--- src/rtl/instr_fetch_unit.sv ---
// Instruction fetch unit for the MIPS single-cycle datapath.
// Holds the PC and a word-addressed instruction memory, and presents the
// current instruction combinationally so its opcode can drive the control unit.
// A small FSM sequences program load, execution and a sticky fault halt.
//
//   state | meaning
//   ------+--------------------------------------------------------------
//   IDLE  | after reset; waits for prog_mode (load) or start (run)
//   PROG  | program-load port writes memory; PC parked at RESET_PC
//   RUN   | PC advances each cycle (stall / jump / branch / sequential)
//   HALT  | PC left the memory range; sticky until reset
module instr_fetch_unit #(
  parameter int          IMEM_DEPTH = 64,
  parameter logic [31:0] RESET_PC   = 32'h0000_0000
) (
  input  logic                          clk,
  input  logic                          reset,
  input  logic                          prog_mode,
  input  logic                          prog_we,
  input  logic [$clog2(IMEM_DEPTH)-1:0] prog_addr,
  input  logic [31:0]                   prog_data,
  input  logic                          start,
  input  logic                          stall,
  input  logic                          branch,
  input  logic                          zero,
  input  logic                          jump,
  output logic [31:0]                   pc,
  output logic [31:0]                   pc_plus4,
  output logic [31:0]                   instr,
  output logic [5:0]                    opcode,
  output logic                          fetch_valid,
  output logic                          addr_fault,
  output logic [1:0]                    state
);

  localparam int AW = $clog2(IMEM_DEPTH);

  typedef enum logic [1:0] {
    S_IDLE = 2'd0,
    S_PROG = 2'd1,
    S_RUN  = 2'd2,
    S_HALT = 2'd3
  } state_e;

  state_e      state_q, state_d;
  logic [31:0] pc_q, pc_d;
  logic        fault_q, fault_d;

  logic [31:0] mem [IMEM_DEPTH];

  logic        in_range;
  logic        valid_w;
  logic [31:0] rd_word;
  logic [31:0] instr_w;
  logic [31:0] pc_plus4_w;
  logic [31:0] br_off;
  logic [31:0] br_tgt;
  logic [31:0] jmp_tgt;

  // Depth is a power of two, so "word index < depth" is just "upper bits zero".
  assign in_range   = (pc_q[31:AW+2] == '0);
  assign rd_word    = mem[pc_q[AW+1:2]];
  assign valid_w    = (state_q == S_RUN) && in_range;
  assign instr_w    = valid_w ? rd_word : 32'h0;
  assign pc_plus4_w = pc_q + 32'd4;
  assign br_off     = {{14{instr_w[15]}}, instr_w[15:0], 2'b00};
  assign br_tgt     = pc_plus4_w + br_off;
  assign jmp_tgt    = {pc_plus4_w[31:28], instr_w[25:0], 2'b00};

  assign pc          = pc_q;
  assign pc_plus4    = pc_plus4_w;
  assign instr       = instr_w;
  assign opcode      = instr_w[31:26];
  assign fetch_valid = valid_w;
  assign addr_fault  = fault_q;
  assign state       = state_q;

  // Program-load writes; contents survive reset on purpose.
  always_ff @(posedge clk) begin
    if (!reset && (state_q == S_PROG) && prog_we) begin
      mem[prog_addr] <= prog_data;
    end
  end

  // Next state, next PC and fault flag.
  always_comb begin
    state_d = state_q;
    pc_d    = pc_q;
    fault_d = fault_q;
    unique case (state_q)
      S_IDLE: begin
        if (prog_mode) begin
          state_d = S_PROG;
          pc_d    = RESET_PC;
        end else if (start) begin
          state_d = S_RUN;
          pc_d    = RESET_PC;
        end
      end
      S_PROG: begin
        if (!prog_mode) begin
          state_d = S_IDLE;
        end
      end
      S_RUN: begin
        if (prog_mode) begin
          // The instruction in flight is abandoned.
          state_d = S_PROG;
          pc_d    = RESET_PC;
        end else if (!in_range) begin
          // PC freezes at the offending address for post-mortem.
          state_d = S_HALT;
          fault_d = 1'b1;
        end else if (stall) begin
          pc_d = pc_q;
        end else if (jump) begin
          pc_d = jmp_tgt;
        end else if (branch && zero) begin
          pc_d = br_tgt;
        end else begin
          pc_d = pc_plus4_w;
        end
      end
      S_HALT: begin
        state_d = S_HALT;
      end
      default: begin
        state_d = S_IDLE;
      end
    endcase
  end

  // State, PC and fault registers with synchronous reset.
  always_ff @(posedge clk) begin
    if (reset) begin
      state_q <= S_IDLE;
      pc_q    <= RESET_PC;
      fault_q <= 1'b0;
    end else begin
      state_q <= state_d;
      pc_q    <= pc_d;
      fault_q <= fault_d;
    end
  end

endmodule

--- config.mk ---
export PLATFORM = asap7
export DESIGN_NAME = instr_fetch_unit
export DESIGN_NICKNAME = d
export VERILOG_FILES = /design/src/rtl/instr_fetch_unit.sv
export SDC_FILE = /design/constraint.sdc
export NUM_CORES = 2
export LEC_CHECK = 0
export ABC_AREA = 1
export BUFFER_PORTS_ARGS = -buffer_cell BUFx2_ASAP7_75t_R
export CAP_MARGIN = 15
export CORE_MARGIN = 3
export CORE_UTILIZATION = 57
export CORNER = TC
export CTS_CLUSTER_SIZE = 10
export DETAILED_ROUTE_END_ITERATION = 12
export GPL_TIMING_DRIVEN = 0
export PLACE_DENSITY = 0.78
export REMOVE_ABC_BUFFERS = 1
export SYNTH_ARGS = -nofsm -noshare
export SYNTH_HDL_FRONTEND = slang
export SYNTH_SLANG_ARGS = --single-unit
--- constraint.sdc ---
# times in ps, capacitances in fF
create_clock -name clk -period 462 [get_ports clk]
set_clock_uncertainty 5 [all_clocks]
set_input_delay 23.1 -clock clk [delete_from_list [all_inputs] [get_ports clk]]
set_output_delay 23.1 -clock clk [all_outputs]
set_load 1 [all_outputs]
* Yosys cells after proc, flatten, opt, wreduce, memory -nomap -nowiden
Memories as Yosys holds them, arrays and structs flattened. A register that Yosys moved wholly into a read port is not among the register bits.
Cells that the tools add are included.
** Storage, ports and cells
- Bits in writable memories :: 2048
- Memories kept :: 1
- Bits in registers :: 35
- Bits of input ports :: 47
- Output and inout bits :: 106
- Word-level logic and storage cells :: 46
** Memories
- mem :: words 64, width 32, rd ports 1, clocked after memory_dff 1, write ports 1, RTL line 49 : logic [31:0] mem [IMEM_DEPTH];
** Operators by class
- Mux-type cells :: 19
- Equal/unequal tests :: 8
- Add/subtract/negate cells :: 2
- Reductions and logical operators :: 11
- Bitwise logic cells :: 2
** Operator list (number)
- $mux 32 :: 8
- $pmux 32 s2 :: 1
- $add 32x3->32 const B :: 1
- $add 32x32->32 :: 1
- $logic_not 24->1 :: 1
- $mux 6 :: 2
- $ne 3x3->1 const B :: 4
- $mux 2 :: 5
- $pmux 2 s4 :: 1
- $reduce_and 3->1 :: 2
- $eq 2x2->1 const B :: 2
- $logic_and 1x1->1 :: 4
- $reduce_and 4->1 :: 1
- $eq 2x1->1 const B :: 1
- $logic_not 2->1 :: 1
- $mux 1 :: 2
- $ne 2x2->1 const B :: 1
- $not 1->1 :: 2
- $reduce_bool 2->1 :: 1
- $logic_not 1->1 :: 1

* Logic depth before layout (Yosys ltp)
- Depth after elaboration :: 12
- Depth in mapped cells :: 23
- Mapped depth without buffers :: 20

* Worst setup path after synthesis
OpenSTA, ideal clock, no wires.
- Kind :: reg2reg
- Start point :: register with a tool-made name
- End point :: register pc_q[12], in the netlist pc[12]
- Slack :: -76.8 ps
- Path buffers :: 5
- Setup time :: 21.5 ps
- Clock period less this slack :: 538.8 ps
- Cell stages (with the launch flop) :: 23
- Required time :: 435.5 ps
- Data arrival time :: 512.3 ps
- Cells stage by stage :: DFFHQNx1 > BUFx6f > BUFx6f > BUFx4f > BUFx3 > BUFx4f > OAI21x1 > OAI21x1 > NOR2x1 > OAI21x1 > AOI21x1 > OR3x1 > AND3x1 > AND2x2 > FAx1 > INVx1 > AND3x1 > OAI21x1 > OAI21x1 > NAND2x1 > XNOR2x1 > OAI21x1 > AOI21x1
** RTL lines
- end signal, assigned :: RTL line 141 : pc_q <= pc_d;
- end, declared :: RTL line 46 : logic [31:0] pc_q, pc_d;

==> metrics.yaml <==
status:
  status: "finished, violations left"
  violations: "max-slew violations, negative setup slack"
min_path:
  min_to: "mem[19][2]"
  holdPathStages: 3
  hold_class: "input port to register"
  hp-start: "prog_data[2]"
die:
  core-area_um2: 2563
  start_util_pct: 57.46
  die_h_um: 56.83
  rows: 187
  fp.dieW_um: 56.83
  io_pins: 153
  die_area_um2: 3229
setup_path:
  cpLargestDelayFamily: "buffers and inverters"
  crit_type: "register to register"
  required_ps: 572
  timing.rr.end: "pc[8]"
  crit_cells: 23
  arrival_ps: 837
  worst_setup_path_start_kind: "register"
  end_kind: "register"
  crit_chain: "BUFx3 > BUFx6f > BUFx24 > BUFx24 > BUFx6f > BUFx16f > AOI21x1 > NAND2x1 > INVx1 > OAI21x1 > AOI21x1 > OAI21x1 > NAND3x1 > AND3x1 > FAx1 > INVx1 > AND3x1 > OAI21x1 > BUFx3 > XOR2x2 > AOI21x1 > OA21x2 > OA21x2"
  path_buf_inv: 9
  r2r_slack_ps: -265
  cpPeakStageDelay_ps: 75
  reg2regPathDepth: 23
  slowest_stage: "DFFHQNx3"
  crit_fanout: 26
timing:
  clock.fmax_ghz: 1.376
  maxSlewViolCount: 32
  finalSetupViolations: 82
  setup_ws_ps: -264.8
  rsz0062_at_grt: "true"
  timing.setup.tns_ps: -16753
  post-route-period-util_pct: 157.3
  finalHoldViolCount: 0
  timing.final.crit_period_ps: 726.8
  relSlewSlack_pct: -14.95
  worstMarginPinSlew_ps: 367.9
routing:
  drcViolationCount: 0
  drt_pass1_iterations: 6
  wl_per_cell_um: 3.481
  drt_wl_total_mm: 43.89
  vias_per_cell: 8.921
  wl_m4_mm: 7.789
  postRouteAntennaNets: 0
  via_count: 112500
  wl_m2_mm: 12.77
  m3_length_mm: 21.14
  drt_iter0_markers: 2614
run:
  max_cap_viol_count: 0
clock_network:
  clock_tree.root_cell: "BUFx16f"
  numCtsBuffers: 226
  clkTransAtPathRegs_ps: 12
  clock-sinks: 2087
  cts_tree: "done"
  ctsLongestPathBuffers: 3
  htree_num_levels: 4
  clock_latency_ps: 128
layout:
  layout-drive-gt1-share_pct: 17.42
  multi_input_area_um2: 766.5
  area.growth.synth_to_final_pct: 15.88
  finalNetCount: 12070
  n_fill_cell: 10580
  stdcell_area_um2: 1706
  diodes: 0
  seqCellArea_um2: 608.8
global_routing:
  grt_pass1_vias: 97720
  grt_pass1_wl_mm: 60.65
  grt_start_max_net_pins: 68
  gr-usage-all-layers_pct: 15.16
  grt_remaining_overflow: 0
pwr:
  power_density_nw_per_um2: 8985
  power_mw: 15.33
  p_leak_nw: 2021
  irDropWorstVdd_uv: 6501
synthesis:
  yosysSeqAreaShare_pct: 41.33
  synth_seq_cells: 2087
  yosysUniqueCellTypes: 47
  syn_inst: 11730
  syn-cell-area_um2: 1473
  syn_area_per_cell_um2: 0.1255
  yosys_warnings: 1
place:
  port_buffers: 148
  placed_cell_area_um2: 1510
  dp_hpwl_mm: 24.91
  place.gp.congestion: 0.6022
[cell usage after synthesis (all sizes together)]
master | number | area [µm²]
AND2 | 168 | 14.75
AND3 | 113 | 9.900
AND4 | 12 | 1.225
AO21 | 3613 | 316.1
AO22 | 1 | 0.1312
AO221 | 20 | 2.916
AO31 | 1 | 0.2333
AO32 | 6 | 0.6998
AOI21 | 479 | 55.87
AOI211 | 52 | 9.098
AOI221 | 2 | 0.4082
BUF | 1126 | 89.26
DFFHQN | 2087 | 608.6
FA | 1 | 0.2041
INV | 359 | 15.98
MAJ | 2 | 0.2624
NAND2 | 288 | 25.25
NAND3 | 30 | 4.811
NOR2 | 2459 | 215.6
NOR3 | 17 | 2.726
OA21 | 181 | 18.47
OA211 | 50 | 5.832
OA22 | 1 | 0.1458
OAI21 | 424 | 49.46
OAI22 | 12 | 1.750
OR2 | 56 | 4.899
OR3 | 119 | 10.41
OR4 | 6 | 0.6124
OR5 | 2 | 0.2333
TIELO | 1 | 0.04374
XNOR2 | 1 | 0.1750
XOR2 | 41 | 6.619
[how the worst max path moves through the flow]
stage          startpoint         to
4_1_cts          register  instr[17]
6_report         register      pc[8]
3_5_place_dp     register     pc[26]
2_1_floorplan    register     pc[16]
5_1_grt          register     pc[14]
3_3_place_gp     register      pc[9]
[placed cells by master (no fill, tap or decap), types with 56 or more instances in the layout]
master,count
OR3x1,111
NAND2x1,271
BUFx6f,186
OR2x2,56
BUFx24,274
OA21x2,181
BUFx2,265
BUFx16f,122
AO21x1,3611
NOR2x2,88
INVx1,336
AOI21x1,479
DFFHQNx1,2080
BUFx3,270
NOR2x1,2372
OAI21x1,424
AND3x1,99
AND2x2,165
BUFx10,219
[metal layers]
metal	up-vias	global-route usage (%)	part of all wire, %
M5	75	4.375	4.6
M4	1290	5.473	18
M6	14	0.05888	0.23
M1	39630	-	-
M3	10550	31.15	48
M2	60910	32.73	29
M7	-	0	0.11
[per-stage QoR]
stage	setup slack, ps	instances	util, %	hold slack [ps]
after floorplan	-6249	10610	-	12.81
after global placement	-9373	11320	55.04	65.26
after detailed placement	-549.9	11750	58.93	64.36
after CTS	-237.4	12440	65.61	0.03128
after global routing	-269.8	12610	66.58	6.472
final	-264.8	12610	66.58	12.16
[timing repair]
item / 4_1_cts / 5_1_grt
hold buffers: 151 / 8
gates resized for setup: 277 / 109
pin swaps: 159 / 159
gates cloned: 109 / 24
endpoints found under the setup margin: 771 / 493
setup buffers: 181 / 133
endpoints found under the hold margin: 1498 / 78
[final cells by class]
class	count	share of cell area, %
multi-input combinational	8158	44.92
timing repair buffer	1177	11.13
inverter	359	1.062
clock inverter	13	0.2820
timing repair inverter	9	0.07348
sequential	2087	35.68
tap	563	0.9621
tie	4	0.01025
clock buffer	238	5.888
[flip-flops by register name, indices dropped and copies added (netlist names), named ones only]
signal      count
addr_fault      1
mem          2048
pc             30
state           2
[report_power, final]
group / internal, mW / switching (mW)
sequential: 6.00 / 0.263
clock: 4.96 / 2.24
combinational: 0.943 / 0.919
total: 11.9 / 3.42
[cell families (layout without fill, tap and decap cells)]
| group | after synthesis | in the layout | share of synthesized area, % |
|---|---|---|---|
| other cells | 1 | 4 | 0.002970 |
| fa+ha+maj | 3 | 3 | 0.03168 |
| flops | 2087 | 2087 | 41.33 |
| xor+xnor | 42 | 42 | 0.4614 |
| simple gates | 3270 | 3271 | 19.72 |
| compound gates | 4842 | 4842 | 31.31 |
| buf+inv | 1485 | 1796 | 7.146 |
[worst reg2reg max path, stage by stage, from the launching register on]
cell      delay, ps
DFFHQNx3         75
BUFx3            31
BUFx6f           26
BUFx24           47
BUFx24           78
BUFx6f           21
BUFx16f          22
AOI21x1          46
NAND2x1          16
INVx1            14
OAI21x1          11
AOI21x1          17
OAI21x1          19
NAND3x1          37
AND3x1           44
FAx1             28
INVx1            13
AND3x1           32
OAI21x1          18
BUFx3            26
XOR2x2           34
AOI21x1           9
OA21x2           28
OA21x2           23
No activity file was read; power rests on OpenSTA's default activity.
